This design was run with modified .lib files in place of the original ASAP7 PDK's. Gate delays, capacitances and power were changed (see the excerpt below), so these are not the results of the original ASAP7. The PDK's .lef, .gds and wire RC files are unchanged.

===== src/rtl/packet_rx.sv =====
// Ingress parser: checks each packet header from the generator, writes accepted packets
// into a circular word buffer and emits one metadata record per completed packet.
module packet_rx #(
    parameter int BUF_DEPTH = 1024,
    parameter int ADDR_W    = $clog2(BUF_DEPTH)
) (
    input  logic              clk,
    input  logic              reset,
    input  logic              pkt_valid,
    input  logic [31:0]       pkt_data,
    input  logic              rel_valid,
    input  logic [9:0]        rel_words,
    output logic              wr_en,
    output logic [ADDR_W-1:0] wr_addr,
    output logic [31:0]       wr_data,
    output logic              meta_valid,
    output logic [1:0]        meta_src,
    output logic [1:0]        meta_dst,
    output logic [5:0]        meta_len,
    output logic [ADDR_W-1:0] meta_addr,
    output logic [21:0]       meta_ts,
    output logic [15:0]       drop_cnt,
    output logic [ADDR_W:0]   free_words
);

    typedef enum logic [2:0] {
        HDR0, HDR1, TS0, TS1, SMAC0, SMAC1, PAYLOAD, DROP
    } state_t;

    localparam logic [ADDR_W:0] DEPTH_WORDS = (ADDR_W+1)'(BUF_DEPTH);

    state_t            state, next_state;
    logic [9:0]        remaining, next_remaining;
    logic [ADDR_W-1:0] wr_ptr;
    logic [ADDR_W:0]   used, used_after_rel, rel_ext;

    // Header fields collected while the packet streams in, published on its last word.
    logic [1:0]        pend_src, pend_dst;
    logic [5:0]        pend_len;
    logic [ADDR_W-1:0] pend_addr;
    logic [21:0]       pend_ts;

    logic [15:0]       hdr_len;
    logic              len_legal;
    logic [ADDR_W:0]   hdr_words;
    logic              at_word0;
    logic              accept_word, last_word, start_pkt, drop_pkt;

    assign hdr_len    = pkt_data[31:16];
    assign len_legal  = (hdr_len != 16'd0) && (hdr_len[4:0] == 5'd0) && (hdr_len <= 16'd2048);
    assign hdr_words  = (ADDR_W+1)'(hdr_len[11:2]);
    assign free_words = DEPTH_WORDS - used;
    assign rel_ext    = (ADDR_W+1)'(rel_words);

    // An illegal length parks in DROP with nothing left to skip, so the very next
    // valid word is parsed as a fresh word 0.
    assign at_word0 = (state == HDR0) || ((state == DROP) && (remaining == 10'd0));

    // Accept decisions use free_words from before this cycle's release.
    assign used_after_rel = !rel_valid        ? used :
                            (rel_ext > used)  ? '0   : used - rel_ext;

    always_ff @(posedge clk or negedge reset) begin
        if (!reset) begin
            state     <= HDR0;
            remaining <= '0;
        end else begin
            // NOTE: sequential state uses non-blocking assignments so every register
            // samples the pre-edge values, independent of statement order.
            state     <= next_state;
            remaining <= next_remaining;
        end
    end

    always_comb begin
        // NOTE: every output of this block gets a default first, so no path can
        // leave one unassigned and infer a latch.
        next_state     = state;
        next_remaining = remaining;
        accept_word    = 1'b0;
        last_word      = 1'b0;
        start_pkt      = 1'b0;
        drop_pkt       = 1'b0;
        if (pkt_valid) begin
            if (at_word0) begin
                if (!len_legal) begin
                    drop_pkt       = 1'b1;
                    next_state     = DROP;
                    next_remaining = 10'd0;
                end else if (hdr_words > free_words) begin
                    drop_pkt       = 1'b1;
                    next_state     = DROP;
                    next_remaining = 10'(hdr_words - 1'b1);
                end else begin
                    start_pkt      = 1'b1;
                    accept_word    = 1'b1;
                    next_state     = HDR1;
                    next_remaining = 10'(hdr_words - 1'b1);
                end
            end else begin
                next_remaining = remaining - 10'd1;
                case (state)
                    HDR1:  begin accept_word = 1'b1; next_state = TS0;     end
                    TS0:   begin accept_word = 1'b1; next_state = TS1;     end
                    TS1:   begin accept_word = 1'b1; next_state = SMAC0;   end
                    SMAC0: begin accept_word = 1'b1; next_state = SMAC1;   end
                    SMAC1: begin accept_word = 1'b1; next_state = PAYLOAD; end
                    PAYLOAD: begin
                        accept_word = 1'b1;
                        if (remaining == 10'd1) begin
                            last_word  = 1'b1;
                            next_state = HDR0;
                        end
                    end
                    DROP: begin
                        if (remaining == 10'd1) next_state = HDR0;
                    end
                    default: ;
                endcase
            end
        end
    end

    always_ff @(posedge clk or negedge reset) begin
        if (!reset) begin
            wr_en      <= 1'b0;
            wr_addr    <= '0;
            wr_data    <= '0;
            wr_ptr     <= '0;
            used       <= '0;
            drop_cnt   <= '0;
            meta_valid <= 1'b0;
            meta_src   <= '0;
            meta_dst   <= '0;
            meta_len   <= '0;
            meta_addr  <= '0;
            meta_ts    <= '0;
            pend_src   <= '0;
            pend_dst   <= '0;
            pend_len   <= '0;
            pend_addr  <= '0;
            pend_ts    <= '0;
        end else begin
            wr_en      <= accept_word;
            meta_valid <= last_word;
            used       <= used_after_rel + (start_pkt ? hdr_words : '0);

            if (accept_word) begin
                wr_addr <= wr_ptr;
                wr_data <= pkt_data;
                wr_ptr  <= wr_ptr + 1'b1;
            end

            if (drop_pkt && (drop_cnt != 16'hFFFF)) drop_cnt <= drop_cnt + 16'd1;

            if (start_pkt) begin
                pend_addr <= wr_ptr;
                pend_len  <= 6'(hdr_len[11:5] - 7'd1);
            end
            if (accept_word) begin
                case (state)
                    HDR1:    pend_dst <= pkt_data[1:0];
                    TS0:     pend_ts  <= pkt_data[21:0];
                    SMAC0:   pend_src <= pkt_data[1:0];
                    default: ;
                endcase
            end

            if (last_word) begin
                meta_src  <= pend_src;
                meta_dst  <= pend_dst;
                meta_len  <= pend_len;
                meta_addr <= pend_addr;
                meta_ts   <= pend_ts;
            end
        end
    end

endmodule


===== config.mk =====
export PLATFORM = asap7
export DESIGN_NAME = packet_rx
export DESIGN_NICKNAME = d
export VERILOG_FILES = /design/src/rtl/packet_rx.sv
export SDC_FILE = /design/constraint.sdc
export NUM_CORES = 1
export LEC_CHECK = 0
export ABC_AREA = 1
export BUFFER_PORTS_ARGS = -buffer_cell BUFx2_ASAP7_75t_R
export CAP_MARGIN = 20
export CORE_MARGIN = 1.2
export CORE_UTILIZATION = 55
export CORNER = TC
export DETAILED_ROUTE_END_ITERATION = 12
export GPL_ROUTABILITY_DRIVEN = 0
export PLACE_DENSITY_LB_ADDON = 0.3
export SYNTH_ARGS = -nofsm -noshare
export SYNTH_HDL_FRONTEND = slang
export SYNTH_SLANG_ARGS = --single-unit
export TC_NLDM_LIB_FILES = /design/modified/asap7sc7p5t_AO_RVT_TT_nldm_211120.lib /design/modified/asap7sc7p5t_INVBUF_RVT_TT_nldm_220122.lib /design/modified/asap7sc7p5t_OA_RVT_TT_nldm_211120.lib /design/modified/asap7sc7p5t_SIMPLE_RVT_TT_nldm_211120.lib /design/modified/asap7sc7p5t_SEQ_RVT_TT_nldm_220123.lib

===== constraint.sdc =====
# times in ps, capacitances in fF
create_clock -name clk -period 1380 [get_ports clk]
set_input_delay 207 -clock clk [delete_from_list [all_inputs] [get_ports clk]]
set_output_delay 207 -clock clk [all_outputs]
set_load 0.5 [all_outputs]

===== asap7_excerpts/config.mk =====
# Excerpt of asap7/config.mk
# The design's config.mk overrides what is set with ?=.
export DONT_USE_CELLS          = *x1p*_ASAP7* *xp*_ASAP7*
export DONT_USE_CELLS          += SDF* ICG*
export MIN_ROUTING_LAYER       ?= M2
export MIN_CLK_ROUTING_LAYER   ?= M4
export MAX_ROUTING_LAYER       ?= M7

===== asap7_excerpts/tech.lef =====
# Excerpt of asap7/lef/asap7_tech_1x_201209.lef
LAYER M1
  TYPE ROUTING ;
  DIRECTION VERTICAL ;
  PITCH 0.036 ;
  WIDTH 0.018 ;
END M1
LAYER M2
  TYPE ROUTING ;
  DIRECTION HORIZONTAL ;
  WIDTH 0.018 ;
  PITCH 0.045 0.036 ;
END M2
LAYER M3
  TYPE ROUTING ;
  DIRECTION VERTICAL ;
  PITCH 0.036 ;
  WIDTH 0.018 ;
END M3
LAYER M4
  TYPE ROUTING ;
  DIRECTION HORIZONTAL ;
  PITCH 0.048 ;
  WIDTH 0.024 ;
END M4
LAYER M5
  TYPE ROUTING ;
  DIRECTION VERTICAL ;
  PITCH 0.048 ;
  WIDTH 0.024 ;
END M5
LAYER M6
  TYPE ROUTING ;
  DIRECTION HORIZONTAL ;
  PITCH 0.064 ;
  WIDTH 0.032 ;
END M6
LAYER M7
  TYPE ROUTING ;
  DIRECTION VERTICAL ;
  PITCH 0.064 ;
  WIDTH 0.032 ;
  TYPE ROUTING ;
  DIRECTION VERTICAL ;
END M7
# Excerpt of asap7/lef/asap7sc7p5t_28_R_1x_220121a.lef
SITE asap7sc7p5t
  CLASS CORE ;
  SIZE 0.054 BY 0.270 ;
END asap7sc7p5t

===== asap7_excerpts/setRC.tcl =====
# Excerpt of asap7/setRC.tcl
# kohm/um and fF/um, for estimates until the routed wires are extracted.
set_layer_rc -layer M2 -resistance 4.62311E-02 -capacitance 1.84542E-01
set_layer_rc -layer M3 -resistance 3.63251E-02 -capacitance 1.53955E-01
set_layer_rc -layer M4 -resistance 2.03083E-02 -capacitance 1.89434E-01
set_layer_rc -layer M5 -resistance 1.93005E-02 -capacitance 1.71593E-01
set_layer_rc -layer M6 -resistance 1.18619E-02 -capacitance 1.76146E-01
set_layer_rc -layer M7 -resistance 1.25311E-02 -capacitance 1.47030E-01
set_wire_rc -signal -resistance 3.23151E-02 -capacitance 1.73323E-01
set_wire_rc -clock -resistance 5.13971E-02 -capacitance 1.44549E-01

===== asap7_excerpts/modified/cells.lib =====
/* modified .lib (not the original values) */
/* Excerpt of the modified library that the flow read. It holds, for a selection of cell families,
   the type with the most total area after synthesis of run 1. It also covers part of the worst
   setup path after synthesis of run 1. Some of that path's arcs have their delay table, with only
   the index points near the path's slews and loads. Of an arc's conditions, only those that set its
   delay on the path are kept. The other tables are samples, cut to their first index points. All
   files have the units and conditions of the first. Other cells, attributes and tables are omitted.
   */
/* /design/modified/asap7sc7p5t_AO_RVT_TT_nldm_211120.lib (modified) */
library (asap7sc7p5t_AO_RVT_TT_nldm_211120) {
  delay_model : table_lookup;
  capacitive_load_unit (1,ff);
  leakage_power_unit : "1pW";
  time_unit : "1ps";
  voltage_unit : "1V";
  nom_voltage : 0.7;
  lu_table_template (delay_template_7x7_x1) {
    variable_1 : input_net_transition;
    variable_2 : total_output_net_capacitance;
  }
  power_lut_template (power_template_7x7_x1) {
    variable_1 : input_transition_time;
    variable_2 : total_output_net_capacitance;
  }
  cell (AO21x1_ASAP7_75t_R) {
    area : 0.08748;
    leakage_power () {
      value : 87.3598;
    }
    pin (Y) {
      direction : output;
      function : "(A1 * A2) + (B)";
      internal_power () {
        related_pin : "B";
        when : "(!A1 * !A2)";
        rise_power (power_template_7x7_x1) {
          index_1 ("5, 10");
          index_2 ("0.72, 1.44");
          values ( \
            "0.130383, 0.135613", \
            "0.125016, 0.129951" \
          );
        }
      }
    }
    pin (A1) {
      direction : input;
      capacitance : 0.589387;
    }
    pin (A2) {
      direction : input;
      capacitance : 0.604221;
    }
    pin (B) {
      direction : input;
      capacitance : 0.604981;
    }
  }
  cell (AOI211x1_ASAP7_75t_R) {
    area : 0.17496;
    pin (Y) {
      direction : output;
      function : "(!A1 * !B * !C) + (!A2 * !B * !C)";
      timing () {
        related_pin : "A2";
        timing_sense : negative_unate;
        timing_type : combinational;
        cell_fall (delay_template_7x7_x1) {
          index_1 ("40, 80");
          index_2 ("2.88, 5.76, 11.52");
          values ( \
            "43.8468, 62.6152, 99.5084", \
            "57.3246, 77.9506, 114.814" \
          );
        }
      }
    }
    pin (A1) {
      direction : input;
      capacitance : 0.870633;
    }
    pin (A2) {
      direction : input;
      capacitance : 0.959361;
    }
    pin (B) {
      direction : input;
      capacitance : 0.933512;
    }
    pin (C) {
      direction : input;
      capacitance : 1.02204;
    }
  }
}
/* /design/modified/asap7sc7p5t_INVBUF_RVT_TT_nldm_220122.lib (modified) */
library (asap7sc7p5t_INVBUF_RVT_TT_nldm_211120) {
  lu_table_template (delay_template_7x7_x1) {
    variable_1 : input_net_transition;
    variable_2 : total_output_net_capacitance;
  }
  cell (BUFx2_ASAP7_75t_R) {
    area : 0.0729;
    leakage_power () {
      value : 124.148;
    }
    pin (Y) {
      direction : output;
      function : "A";
    }
    pin (A) {
      direction : input;
      capacitance : 0.764019;
    }
  }
  cell (BUFx6f_ASAP7_75t_R) {
    area : 0.1458;
    pin (Y) {
      direction : output;
      function : "A";
      timing () {
        related_pin : "A";
        timing_sense : positive_unate;
        timing_type : combinational;
        cell_fall (delay_template_7x7_x1) {
          index_1 ("20, 40");
          index_2 ("2.88, 5.76, 11.52, 23.04");
          values ( \
            "25.9377, 28.6443, 33.241, 41.4217", \
            "33.2739, 36.1148, 40.8712, 49.119" \
          );
        }
      }
    }
    pin (A) {
      direction : input;
      capacitance : 1.7201;
    }
  }
  cell (INVx1_ASAP7_75t_R) {
    area : 0.04374;
    leakage_power () {
      value : 29.6721;
    }
    pin (Y) {
      direction : output;
      function : "!A";
    }
    pin (A) {
      direction : input;
      capacitance : 0.626127;
    }
  }
  cell (INVx4_ASAP7_75t_R) {
    area : 0.08748;
    pin (Y) {
      direction : output;
      function : "!A";
      timing () {
        related_pin : "A";
        timing_sense : negative_unate;
        timing_type : combinational;
        cell_rise (delay_template_7x7_x1) {
          index_1 ("10, 20, 40");
          index_2 ("2.88, 5.76");
          values ( \
            "13.1432, 17.7451", \
            "17.4923, 23.4709", \
            "23.4936, 31.7242" \
          );
        }
      }
    }
    pin (A) {
      direction : input;
      capacitance : 2.35981;
    }
  }
}
/* /design/modified/asap7sc7p5t_OA_RVT_TT_nldm_211120.lib (modified) */
library (asap7sc7p5t_OA_RVT_TT_nldm_211120) {
  lu_table_template (delay_template_7x7_x1) {
    variable_1 : input_net_transition;
    variable_2 : total_output_net_capacitance;
  }
  cell (OA21x2_ASAP7_75t_R) {
    area : 0.10206;
    leakage_power () {
      value : 103.137;
    }
    pin (Y) {
      direction : output;
      function : "(A1 * B) + (A2 * B)";
      timing () {
        related_pin : "A1";
        timing_sense : positive_unate;
        timing_type : combinational;
        cell_rise (delay_template_7x7_x1) {
          index_1 ("5, 10");
          index_2 ("1.44, 2.88");
          values ( \
            "27.5557, 32.3736", \
            "29.5426, 34.3572" \
          );
        }
      }
    }
    pin (A1) {
      direction : input;
      capacitance : 0.787651;
    }
    pin (A2) {
      direction : input;
      capacitance : 0.830545;
    }
    pin (B) {
      direction : input;
      capacitance : 0.813169;
    }
  }
}
/* /design/modified/asap7sc7p5t_SIMPLE_RVT_TT_nldm_211120.lib (modified) */
library (asap7sc7p5t_SIMPLE_RVT_TT_nldm_211120) {
  lu_table_template (delay_template_7x7_x1) {
    variable_1 : input_net_transition;
    variable_2 : total_output_net_capacitance;
  }
  power_lut_template (power_template_7x7_x1) {
    variable_1 : input_transition_time;
    variable_2 : total_output_net_capacitance;
  }
  cell (AND2x2_ASAP7_75t_R) {
    area : 0.08748;
    leakage_power () {
      value : 157.275;
    }
    pin (Y) {
      direction : output;
      function : "(A * B)";
    }
    pin (A) {
      direction : input;
      capacitance : 0.546158;
    }
    pin (B) {
      direction : input;
      capacitance : 0.594744;
    }
  }
  cell (AND3x4_ASAP7_75t_R) {
    area : 0.20412;
    pin (Y) {
      direction : output;
      function : "(A * B * C)";
      timing () {
        related_pin : "A";
        timing_sense : positive_unate;
        timing_type : combinational;
        cell_fall (delay_template_7x7_x1) {
          index_1 ("40, 80");
          index_2 ("2.88, 5.76, 11.52");
          values ( \
            "57.3491, 62.7986, 71.9326", \
            "74.3018, 80.2427, 89.8891" \
          );
        }
      }
    }
    pin (A) {
      direction : input;
      capacitance : 1.12425;
    }
    pin (B) {
      direction : input;
      capacitance : 1.07671;
    }
    pin (C) {
      direction : input;
      capacitance : 1.11281;
    }
  }
  cell (FAx1_ASAP7_75t_R) {
    area : 0.20412;
    leakage_power () {
      value : 131.557;
    }
    pin (CON) {
      direction : output;
      function : "(!A * !B) + (!A * !CI) + (!B * !CI)";
      timing () {
        related_pin : "A";
        timing_sense : negative_unate;
        timing_type : combinational;
        cell_rise (delay_template_7x7_x1) {
          index_1 ("5, 10");
          index_2 ("0.72, 1.44, 2.88");
          values ( \
            "21.5665, 27.893, 40.4767", \
            "23.3629, 29.7498, 42.3181" \
          );
        }
      }
    }
    pin (SN) {
      direction : output;
      function : "(A * B * !CI) + (A * !B * CI) + (!A * B * CI) + (!A * !B * !CI)";
    }
    pin (A) {
      direction : input;
      capacitance : 1.82696;
    }
    pin (B) {
      direction : input;
      capacitance : 1.99671;
    }
    pin (CI) {
      direction : input;
      capacitance : 1.49446;
    }
  }
  cell (NAND2x1_ASAP7_75t_R) {
    area : 0.08748;
    leakage_power () {
      value : 111.307;
    }
    pin (Y) {
      direction : output;
      function : "(!A) + (!B)";
      timing () {
        related_pin : "B";
        timing_sense : negative_unate;
        timing_type : combinational;
        cell_rise (delay_template_7x7_x1) {
          index_1 ("10, 20");
          index_2 ("2.88, 5.76");
          values ( \
            "31.9911, 51.3949", \
            "38.0545, 57.3727" \
          );
        }
      }
    }
    pin (A) {
      direction : input;
      capacitance : 0.990183;
    }
    pin (B) {
      direction : input;
      capacitance : 0.990331;
    }
  }
  cell (NOR2x1_ASAP7_75t_R) {
    area : 0.08748;
    leakage_power () {
      value : 53.3408;
    }
    pin (Y) {
      direction : output;
      function : "(!A * !B)";
      timing () {
        related_pin : "A";
        timing_sense : negative_unate;
        timing_type : combinational;
        cell_fall (delay_template_7x7_x1) {
          index_1 ("20, 40, 80");
          index_2 ("1.44, 2.88, 5.76");
          values ( \
            "22.669, 29.3901, 42.3158", \
            "30.3461, 38.7297, 52.1427", \
            "40.5837, 52.1618, 70.1495" \
          );
        }
      }
      internal_power () {
        related_pin : "B";
        rise_power (power_template_7x7_x1) {
          index_1 ("5, 10, 20");
          index_2 ("0.72, 1.44");
          values ( \
            "0.419669, 0.427894", \
            "0.406364, 0.41902", \
            "0.397228, 0.403972" \
          );
        }
      }
    }
    pin (A) {
      direction : input;
      capacitance : 1.30177;
    }
    pin (B) {
      direction : input;
      capacitance : 1.32233;
    }
  }
  cell (OR3x1_ASAP7_75t_R) {
    area : 0.08748;
    leakage_power () {
      value : 95.8229;
    }
    pin (Y) {
      direction : output;
      function : "(A) + (B) + (C)";
      timing () {
        related_pin : "A";
        timing_sense : positive_unate;
        timing_type : combinational;
        cell_rise (delay_template_7x7_x1) {
          index_1 ("5, 10");
          index_2 ("0.72, 1.44");
          values ( \
            "23.0171, 28.3114", \
            "25.9161, 31.2004" \
          );
        }
      }
    }
    pin (A) {
      direction : input;
      capacitance : 0.727556;
    }
    pin (B) {
      direction : input;
      capacitance : 0.680266;
    }
    pin (C) {
      direction : input;
      capacitance : 0.680618;
    }
  }
  cell (TIEHIx1_ASAP7_75t_R) {
    area : 0.04374;
    leakage_power () {
      value : 0.964516;
    }
    pin (H) {
      direction : output;
      function : "1";
    }
  }
  cell (XOR2x2_ASAP7_75t_R) {
    area : 0.16038;
    leakage_power () {
      value : 299.119;
    }
    pin (Y) {
      direction : output;
      function : "(A * !B) + (!A * B)";
      timing () {
        related_pin : "A";
        timing_sense : negative_unate;
        timing_type : combinational;
        when : "B";
        cell_rise (delay_template_7x7_x1) {
          index_1 ("10, 20, 40");
          index_2 ("1.44, 2.88");
          values ( \
            "51.3731, 57.1566", \
            "56.3222, 62.044", \
            "64.198, 69.9768" \
          );
        }
      }
    }
    pin (A) {
      direction : input;
      capacitance : 1.25234;
    }
    pin (B) {
      direction : input;
      capacitance : 1.32196;
    }
  }
}
/* /design/modified/asap7sc7p5t_SEQ_RVT_TT_nldm_220123.lib (modified) */
library (asap7sc7p5t_SEQ_RVT_TT_nldm_220123) {
  lu_table_template (delay_template_7x7) {
    variable_1 : input_net_transition;
    variable_2 : total_output_net_capacitance;
  }
  power_lut_template (passive_power_template_7x1) {
    variable_1 : input_transition_time;
  }
  cell (DFFASRHQNx1_ASAP7_75t_R) {
    area : 0.37908;
    leakage_power () {
      value : 340.495;
    }
    pin (QN) {
      direction : output;
      function : "IQN";
      timing () {
        related_pin : "CLK";
        timing_sense : non_unate;
        timing_type : rising_edge;
        cell_rise (delay_template_7x7) {
          index_1 ("5, 10");
          index_2 ("0.72, 1.44");
          values ( \
            "82.5705, 90.9209", \
            "85.3472, 93.6949" \
          );
        }
      }
    }
    pin (CLK) {
      direction : input;
      capacitance : 0.592511;
      internal_power () {
        when : "(!D * !RESETN * !SETN * !QN)";
        rise_power (passive_power_template_7x1) {
          index_1 ("5, 10");
          values ( \
            "0.253663, 0.250903" \
          );
        }
      }
    }
    pin (D) {
      direction : input;
      capacitance : 0.718949;
    }
    pin (RESETN) {
      direction : input;
      capacitance : 0.946931;
    }
    pin (SETN) {
      direction : input;
      capacitance : 1.3817;
    }
    ff (IQN,IQNN) {
      clear : "!SETN";
      clocked_on : "CLK";
      next_state : "!D";
      preset : "!RESETN";
    }
  }
}

# results with the modified .lib
* Cells and area after synthesis of run 1, for the excerpt's cell types
Cells by type:
- DFFASRHQNx1 | number 178, total area 67.476 um2
- NOR2x1 | number 136, total area 11.897 um2
- AO21x1 | number 130, total area 11.372 um2
- INVx1 | number 185, total area 8.092 um2
- NAND2x1 | number 89, total area 7.786 um2
- XOR2x2 | number 38, total area 6.094 um2
- OA21x2 | number 58, total area 5.919 um2
- AND2x2 | number 37, total area 3.237 um2
- BUFx2 | number 31, total area 2.260 um2
- AOI211x1 | number 11, total area 1.925 um2
- FAx1 | number 4, total area 0.816 um2
- BUFx6f | number 3, total area 0.437 um2
- AND3x4 | number 2, total area 0.408 um2
- OR3x1 | number 4, total area 0.350 um2
- INVx4 | number 1, total area 0.087 um2
- TIEHIx1 | number 1, total area 0.044 um2
- types not in the excerpt (26) | number 144, total area 17.525 um2
- total | number 1052, total area 145.727 um2

* Cell delays on the worst setup path before layout of run 1
No wires, ideal clock.
Launch: path type input-to-reg, input arrival 207.0 ps
Arc by arc:
- BUFx3 | pins A -> Y, transitions rise -> rise, input transition 0.0 ps, output load 7.84 fF, arc delay 28.1 ps
- NOR2x1 | pins A -> Y, transitions rise -> fall, input transition 32.9 ps, output load 2.97 fF, arc delay 35.8 ps
- AND2x4 | pins B -> Y, transitions fall -> fall, input transition 40.8 ps, output load 4.52 fF, arc delay 51.0 ps
- NAND2x2 | pins B -> Y, transitions fall -> rise, input transition 21.4 ps, output load 4.56 fF, arc delay 35.0 ps
- NOR2x1 | pins B -> Y, transitions rise -> fall, input transition 58.7 ps, output load 1.85 fF, arc delay 34.2 ps
- AND2x2 | pins B -> Y, transitions fall -> fall, input transition 36.3 ps, output load 0.99 fF, arc delay 45.8 ps
- NAND2x1 | pins B -> Y, transitions fall -> rise, input transition 15.1 ps, output load 2.89 fF, arc delay 35.1 ps
- AOI211x1 | pins A2 -> Y, transitions rise -> fall, input transition 57.7 ps, output load 3.25 fF, arc delay 52.3 ps
- NAND2x2 | pins B -> Y, transitions fall -> rise, input transition 66.4 ps, output load 5.92 fF, arc delay 63.2 ps
- AOI21x1 | pins B -> Y, transitions rise -> fall, input transition 72.6 ps, output load 1.72 fF, arc delay 27.0 ps
- BUFx6f | pins A -> Y, transitions fall -> fall, input transition 31.9 ps, output load 10.70 fF, arc delay 37.1 ps
- INVx4 | pins A -> Y, transitions fall -> rise, input transition 21.2 ps, output load 3.65 fF, arc delay 19.5 ps
- NAND2x2 | pins B -> Y, transitions rise -> fall, input transition 21.6 ps, output load 5.32 fF, arc delay 29.6 ps
- AND3x4 | pins A -> Y, transitions fall -> fall, input transition 41.2 ps, output load 3.29 fF, arc delay 58.6 ps
- NAND2x2 | pins B -> Y, transitions fall -> rise, input transition 21.2 ps, output load 2.46 fF, arc delay 27.3 ps
- NOR2x1 | pins B -> Y, transitions rise -> fall, input transition 48.9 ps, output load 1.25 fF, arc delay 27.3 ps
- XOR2x2 | pins A -> Y, transitions fall -> rise, input transition 36.5 ps, output load 0.72 fF, arc delay 59.9 ps
At the end point: data arrival time 873.8 ps, data required time 1340.4 ps, path slack 466.7 ps

# results with the modified .lib
==> results.txt, run 1 <==
----------------------------------------------------
[Clock network]
  Number of H-tree branching levels ... 4
  Clock slew at the register clock pins of the worst setup and hold paths ... 28 ps
  Sinks on Clock Net ... 178
  Num CTS Buffers ... 17
  Root cell of the clock tree ... BUFx4_ASAP7_75t_R
  Quantity of hold-fixing buffers added after cts ... 0
  Maximum number of buffers from clock root to sink ... 2
  Number of cells upsized or downsized after cts ... 0
  TritonCTS clock tree ... done
  Number of buffers inserted to repair setup after CTS ... 0
  Clock latency on the worst-skew pair ... 127 ps

[Place]
  Number of input and output port buffers inserted ... 158
  Sum of net half-perimeters after detailed placement ... 2.06 mm
  DP Worst Slack ... 286 ps
  Placed cell areas ... 166 sq um

[Routing]
  WL M2 ... 1.01 mm
  Residual DRC ... 0
  Number of design-rule violations left by the first detailed-router iteration ... 238
  Sum of routed wire length over all layers ... 2.70 mm
  Remaining number of nets flagged by the antenna check after routing ... 0
  Initial DRT Pass Iterations ... 4
  M4 routed wirelength ... 285 um
  M3 routed wirelength ... 1.32 mm
  Overall via count from detail_route ... 9,729
  Average vias per placed instance ... 6.48
  DR WL/cell ... 1.80 um

[Critical path]
  Max Fanout on Critical Path ... 36
  Data arrival, critical path ... 1173 ps
  Largest delay contributor family on the critical path ... simple AND/OR/NAND/NOR gates
  Depth of the worst register-to-register path ... 18
  Worst setup slack for register-to-register paths ... 298 ps
  Critical path buffers and inverters ... 2
  Start of the worst register-to-register path ... used[0]
  Crit. End Element ... flip-flop
  Slowest Stage Delay on Critical Path ... 175 ps
  Critical setup path kind ... reg -> reg
  Capturing point of the worst reg2reg path ... used[10]
  Cell with the most instances on the worst path ... AOI21x1_ASAP7_75t_R
  Worst EP required ... 1471 ps
  Critical path's slowest cell ... DFFASRHQNx1_ASAP7_75t_R
  Startpoint Class ... flip-flop
  List of cells traversed by the critical path ... NAND2x2, NOR2x2, NAND2x2, NOR2x2, NAND2x1, AOI21x1, OAI21x1, AOI211x1, NAND2x2, AOI21x1, BUFx3, NAND3x1, INVx1, AOI21x1, OAI21x1, NAND2x1, AOI21x1, NOR2x1

[Outcome]
  Outcome ... completed

[Global route]
  Wire length of the first global-routing pass ... 4.39 mm
  Via count of the first global-routing pass ... 9,098
  M4 Use GR ... 2.89%
  Total global-route track usage ... 9.51%
  Most Crowded Layer GR ... M2
  M3 layer usage reported by global route ... 19.2%
  Remaining Overflow, GRT ... 0
  Largest net degree at the start of global routing ... 101
  M2 demand-to-capacity share in global routing ... 22.5%

[STA]
  Final clock skew ... 10.8 ps
  Minimum clock period after layout ... 1082 ps
  Final setup margin ... 298 ps
  Final total negative setup slack ... 0 ps
  Unrepaired setup endpoints after global routing ... false
  Fmax ... 924 MHz
  Actual transition at the worst max-transition pin ... 316 ps
  Slew Limit Fails ... 0
  Total setup violations reported at the end of the flow ... 0
  Post-route fraction of the period consumed by the critical path ... 78.4%
  Final hold violations ... 0
  Relative slew slack ... 1.15%

[Synthesis]
  Count of synthesis-stage warnings from yosys ... 1
  Top cells by area in the synthesized netlist ... DFFASRHQNx1_ASAP7_75t_R 46%, NOR2x1_ASAP7_75t_R 8.2%, AO21x1_ASAP7_75t_R 7.8%
  Cells after Synth ... 1,052
  FF+latch count, synth ... 178
  Syn_area_per_cell ... 0.139 sq um
  Cell Area, Synth ... 146 sq um
  Distinct cell type count after synthesis ... 42
  Area leader, netlist ... DFFASRHQNx1_ASAP7_75t_R
  Fraction of the yosys area taken by sequential cells ... 46.3%
  Area share of the largest cell type after synthesis ... 46.3%

[Cells and area]
  Area of the multi-input gates ... 66.5 sq um
  Syn-to-layout area delta ... 17.9%
  Final non-filler cell area ... 172 sq um
  Layout fillers ... 1,447
  Number of nets in the final layout ... 1,420
  Ratio of cells with drive above 1 in the final layout ... 26.9%
  Count of antenna diodes in the layout ... 0
  Sequential Area ... 67.5 sq um

[Die]
  Starting Density ... 56.5%
  Vertical extent of the die ... 18.7 um
  Die area ... 349 sq um
  Placement Rows ... 59
  Floorplan core area ... 258 sq um
  Horiz. Die Dim ... 18.7 um
  Number of top-level pins ... 159

[Run]
  MaxCap Viol Count ... 0

[Power]
  Static leakage power ... 115 nW
  Power per cell area ... 3440 nW/um^2
  VDD IR max ... 1660 uV

[Worst hold path]
  Worst hold-check path type ... in -> async

----------------------------------------------------
-- cells in the mapped netlist --
cell and count:
AO21x1_ASAP7_75t_R 130, AO221x1_ASAP7_75t_R 2, BUFx6f_ASAP7_75t_R 3, DFFASRHQNx1_ASAP7_75t_R 178, AO22x1_ASAP7_75t_R 2, NOR2x2_ASAP7_75t_R 3
AND3x1_ASAP7_75t_R 19, NAND3x1_ASAP7_75t_R 6, OAI22x1_ASAP7_75t_R 3, AO21x2_ASAP7_75t_R 1, FAx1_ASAP7_75t_R 4, NOR3x2_ASAP7_75t_R 1
OAI21x1_ASAP7_75t_R 12, OA21x2_ASAP7_75t_R 58, INVx2_ASAP7_75t_R 2, AOI22x1_ASAP7_75t_R 2, BUFx3_ASAP7_75t_R 7, NOR3x1_ASAP7_75t_R 1
AOI211x1_ASAP7_75t_R 11, AO32x1_ASAP7_75t_R 3, AND2x4_ASAP7_75t_R 1, AND5x1_ASAP7_75t_R 2, NAND2x2_ASAP7_75t_R 8, MAJx2_ASAP7_75t_R 5
XOR2x2_ASAP7_75t_R 38, AND3x4_ASAP7_75t_R 2, XNOR2x2_ASAP7_75t_R 4, OA211x2_ASAP7_75t_R 10, AND4x1_ASAP7_75t_R 3, INVx1_ASAP7_75t_R 185
BUFx2_ASAP7_75t_R 31, BUFx4f_ASAP7_75t_R 1, AO31x2_ASAP7_75t_R 2, AND2x2_ASAP7_75t_R 37, NOR2x1_ASAP7_75t_R 136, OR2x2_ASAP7_75t_R 2
INVx4_ASAP7_75t_R 1, OR3x1_ASAP7_75t_R 4, NAND3x2_ASAP7_75t_R 1, AOI21x1_ASAP7_75t_R 41, NAND2x1_ASAP7_75t_R 89, TIEHIx1_ASAP7_75t_R 1
-- worst max path at each step --
stage / to / from / cells after the start
final: used[10] / used[0] / 18
after global routing: used[10] / used[0] / 18
after CTS: used[10] / used[0] / 18
after detailed placement: used[10] / pkt_data[19] / 19
after global placement: used[10] / pkt_data[19] / 19
after floorplan: wr_ptr[6] / pkt_data[22] / 17
-- layout make-up --
type                            instances  share of cell area, %
Clock inverter                         15                   1.56
Tie cell                              178                   4.53
Tap cell                              118                   2.00
Timing Repair Buffer                  164                   7.14
Clock buffer                           17                   1.96
Sequential cell                       178                   39.3
Multi-Input combinational cell        643                   38.7
Inverter                              188                   4.85
-- cell families after synthesis --
logic type / count (synthesis) / share of synthesized area [%]
compound gates: 277 / 19.7
fa+ha+maj: 9 / 1.01
other cells: 1 / 0.0300
simple gates: 315 / 20.3
buf+inv: 230 / 8.04
xor+xnor: 42 / 4.62
flops: 178 / 46.3
-- layout by cell type (no fill, tap or decap), types with 4 or more instances in the layout --
| cell | synthesis | routed |
|---|---|---|
| OA21x2_ASAP7_75t_R | 58 | 58 |
| AND3x1_ASAP7_75t_R | 19 | 19 |
| BUFx3_ASAP7_75t_R | 7 | 4 |
| DFFASRHQNx1_ASAP7_75t_R | 178 | 178 |
| AOI211x1_ASAP7_75t_R | 11 | 11 |
| BUFx10_ASAP7_75t_R | 0 | 16 |
| INVx6_ASAP7_75t_R | 0 | 4 |
| AND2x2_ASAP7_75t_R | 37 | 37 |
| NAND2x2_ASAP7_75t_R | 8 | 8 |
| XNOR2x2_ASAP7_75t_R | 4 | 4 |
| XOR2x2_ASAP7_75t_R | 38 | 38 |
| NAND3x1_ASAP7_75t_R | 6 | 6 |
| AOI21x1_ASAP7_75t_R | 41 | 41 |
| OAI21x1_ASAP7_75t_R | 12 | 12 |
| INVx1_ASAP7_75t_R | 185 | 186 |
| NOR2x1_ASAP7_75t_R | 136 | 136 |
| TIEHIx1_ASAP7_75t_R | 1 | 178 |
| AO21x1_ASAP7_75t_R | 130 | 129 |
| MAJx2_ASAP7_75t_R | 5 | 5 |
| OR3x1_ASAP7_75t_R | 4 | 4 |
| BUFx2_ASAP7_75t_R | 31 | 157 |
| NAND2x1_ASAP7_75t_R | 89 | 89 |
| INVx2_ASAP7_75t_R | 2 | 4 |
| OA211x2_ASAP7_75t_R | 10 | 10 |
| FAx1_ASAP7_75t_R | 4 | 4 |
-- state kept, by name (all words and copies together), names as in the netlist, 2 cells and up --
signal and count:
wr_data 32, meta_ts 22, pend_ts 22, drop_cnt 16, used 11, meta_addr 10
pend_addr 10, remaining 10, wr_addr 10, wr_ptr 10, meta_len 6, pend_len 6
state 3, meta_dst 2, meta_src 2, pend_dst 2, pend_src 2
-- metal layers --
metal | up-vias | share of wire (%)
M6 | 0 | 0
M7 | - | 0
M3 | 523 | 49
M2 | 5366 | 38
M4 | 88 | 11
M1 | 3752 | -
M5 | 0 | 3.1
-- metrics by stage --
step | std cells | total power (W) | utilization, % | hold slack, ps
after detailed placement | 1469 | 0.000435 | 64.2 | 92.4
after global placement | 1469 | 0.000432 | 64.2 | 92.3
after global routing | 1501 | 0.000611 | 66.6 | 59.9
final | 1501 | 0.000592 | 66.6 | 62.9
after floorplan | 1229 | 0.000384 | - | 89.6
after CTS | 1501 | 0.000594 | 66.6 | 82.0
-- power breakdown --
group          internal [W]  switching, W
logic              0.000126     0.0000924
registers          0.000173     0.0000389
clock network     0.0000828     0.0000784
(Power assumes the default switching activity.)
==> inputs of run 2 (changes only) <==
==> constraint.sdc (replaced) <==
# times in ps, capacitances in fF
create_clock -name clk -period 1010 [get_ports clk]
set_input_delay 151.5 -clock clk [delete_from_list [all_inputs] [get_ports clk]]
set_output_delay 151.5 -clock clk [all_outputs]
set_load 0.5 [all_outputs]
# results with the modified .lib
==> run 2 against run 1 <==
Net effect:
- sequential share of layout area shrank 0.32 points
- cell area rose by 0.83%
- first-iteration DRC count fell by 5.9%
- clock skew grew 1.3 ps
- global-route usage rose by 0.21 points
- clock power up 42%
- sequential cell count unchanged
- maximum frequency rose by 16%
- non-clock buffer count grew 13
- critical path type unchanged
- largest power group unchanged
==> results.txt, run 2 (synthesized netlist as in run 1, its figures left out) <==
----------------------------------------------------
[Outcome]
  Outcome ... completed

[STA]
  Post-route fraction of the period consumed by the critical path ... 92.5% (+14 points)
  Final total negative setup slack ... 0 ps (unchanged)
  Fmax ... 1070 MHz (+16%)
  Relative slew slack ... 18.1% (+17 points)
  Final clock skew ... 12.1 ps (+1.30 ps)
  Final hold violations ... 0 (unchanged)
  Minimum clock period after layout ... 934 ps (-148 ps)
  Actual transition at the worst max-transition pin ... 262 ps (-54.4 ps)
  Total setup violations reported at the end of the flow ... 0 (unchanged)
  Unrepaired setup endpoints after global routing ... false
  Slew Limit Fails ... 0 (unchanged)
  Final setup margin ... 76.0 ps (-222 ps)

[Critical path]
  Worst EP required ... 1126 ps (-345 ps)
  Data arrival, critical path ... 1050 ps (-123 ps)
  Critical setup path kind ... reg -> reg
  Critical path's slowest cell ... DFFASRHQNx1_ASAP7_75t_R
  Max Fanout on Critical Path ... 42 (+17%)
  Startpoint Class ... flip-flop
  List of cells traversed by the critical path ... INVx2, NOR2x2, NAND3x2, NOR3x2, XOR2x2, AOI211x1, AO21x1, AOI21x1, INVx4, NAND2x2, BUFx6f, BUFx6f, NOR2x1, AO21x1
  Slowest Stage Delay on Critical Path ... 136 ps (-39 ps)
  Crit. End Element ... flip-flop

[Run]
  MaxCap Viol Count ... 0 (unchanged)

[Clock network]
  Root cell of the clock tree ... BUFx4_ASAP7_75t_R
  Clock slew at the register clock pins of the worst setup and hold paths ... 27 ps (about the same)
  Clock latency on the worst-skew pair ... 127 ps (about the same)
  Maximum number of buffers from clock root to sink ... 2 (unchanged)
  Number of cells upsized or downsized after cts ... 0 (unchanged)
  TritonCTS clock tree ... done
  Sinks on Clock Net ... 178 (unchanged)
  Num CTS Buffers ... 17 (unchanged)
  Quantity of hold-fixing buffers added after cts ... 0 (unchanged)
  Number of H-tree branching levels ... 4 (unchanged)
  Number of buffers inserted to repair setup after CTS ... 0 (unchanged)

[Routing]
  Average vias per placed instance ... 6.51 (+0.45%)
  M4 routed wirelength ... 293 um (+2.8%)
  Residual DRC ... 0 (unchanged)
  Sum of routed wire length over all layers ... 2.75 mm (+1.9%)
  WL M2 ... 1.05 mm (+3.1%)
  DR WL/cell ... 1.82 um (+1.1%)
  Initial DRT Pass Iterations ... 4 (unchanged)
  M3 routed wirelength ... 1.33 mm (+0.99%)
  Overall via count from detail_route ... 9,851 (+1.3%)
  Remaining number of nets flagged by the antenna check after routing ... 0 (unchanged)
  Number of design-rule violations left by the first detailed-router iteration ... 224 (-5.9%)

[Die]
  Die area ... 349 sq um (unchanged)
  Number of top-level pins ... 159 (unchanged)
  Floorplan core area ... 258 sq um (unchanged)
  Horiz. Die Dim ... 18.7 um (unchanged)
  Vertical extent of the die ... 18.7 um (unchanged)
  Placement Rows ... 59 (unchanged)
  Starting Density ... 56.5% (unchanged)

[Power]
  VDD IR max ... 2410 uV (+45%)
  Static leakage power ... 118 nW (+2.3%)
  Total chip power ... 0.000819 W (+38%)
  Power per cell area ... 4730 nW/um^2 (+37%)

[Cells and area]
  Sequential Area ... 67.5 sq um (unchanged)
  Final non-filler cell area ... 173 sq um (+0.83%)
  Area of the multi-input gates ... 66.5 sq um (unchanged)
  Layout fillers ... 1,408 (-2.7%)
  Syn-to-layout area delta ... 18.9%
  Number of flip-flops under the largest register name ... 32 (unchanged)
  Number of nets in the final layout ... 1,433 (+0.92%)
  Most common cell after layout, fill and taps aside ... INVx1_ASAP7_75t_R
  Post-route non-filler standard cell count ... 1,513 (+0.80%)
  Ratio of cells with drive above 1 in the final layout ... 27.7% (+0.77 points)
  Biggest registers after layout ... wr_data (32), meta_ts (22), pend_ts (22)
  Highest-count cells in the layout ignoring fill and taps ... 184 x INVx1_ASAP7_75t_R, 178 x DFFASRHQNx1_ASAP7_75t_R, 178 x TIEHIx1_ASAP7_75t_R
  Count of antenna diodes in the layout ... 0 (unchanged)
  Top reg by flops ... wr_data

[Global route]
  Wire length of the first global-routing pass ... 4.46 mm (+1.5%)
  Total global-route track usage ... 9.71% (+0.21 points)
  Remaining Overflow, GRT ... 0 (unchanged)
  Largest net degree at the start of global routing ... 71 (-30%)
  Via count of the first global-routing pass ... 9,150 (+0.57%)

[Worst hold path]
  Worst hold-check path type ... in -> async

[Place]
  Number of input and output port buffers inserted ... 158 (unchanged)
  Placed cell areas ... 167 sq um (+0.72%)
  Sum of net half-perimeters after detailed placement ... 2.09 mm (+1.3%)
  DP Worst Slack ... 63.5 ps (-222 ps)
  Placed insts ... 1,482 (+0.88%)

----------------------------------------------------
run 2: path summary, 6_finish.rpt:
check	from	endpoint	slack (ps)	cells past startpoint
max reg2reg	used[2]	wr_data[4]	76	14
max	used[2]	wr_data[4]	76	14
min in group clk	pkt_data[10]	wr_data[10]	35	2
max in group asynchronous	reset	wr_ptr[7]	767	2
min	reset	drop_cnt[7]	7	1
min reg2reg	wr_ptr[2]	wr_ptr[2]	91	1
run 2: worst max-delay path, delay by kind of cell, from the launching register on:
kind | cells | cell delay, ps
compound gates | 4 | 185
flops | 1 | 136
buf+inv | 4 | 215
xor+xnor | 1 | 78
simple gates | 5 | 283
run 2: final cells by class:
cell class                 count  share of cell area, %
sequential                   178                   38.9
tie                          178                   4.49
clock inverter                14                   1.68
inverter                     188                   4.81
tap                          118                   1.99
timing repair buffer         177                   7.77
multi-input combinational    643                   38.4
clock buffer                  17                   1.94
run 2: power breakdown:
group          internal, W  leakage [nW]  switching, W
combinational     0.000173          76.7      0.000127
sequential        0.000236          35.2     0.0000543
clock             0.000115          6.18      0.000113
run 2: stage by stage:
step           util (%)  hold slack (ps)
2_1_floorplan         -             89.6
3_3_place_gp       64.7             91.8
3_5_place_dp       64.7             93.3
4_1_cts            67.1             16.9
5_1_grt            67.1             6.20
6_report           67.1             7.47
run 2: routing by layer:
layer | GRT usage [%] | up-vias | part of all wire, %
M1 | - | 3777 | -
M2 | 23.8 | 5421 | 38
M3 | 19.0 | 565 | 48
M4 | 2.95 | 88 | 11
M5 | 2.15 | 0 | 3.0
M6 | 0 | 0 | 0
M7 | 0 | - | 0
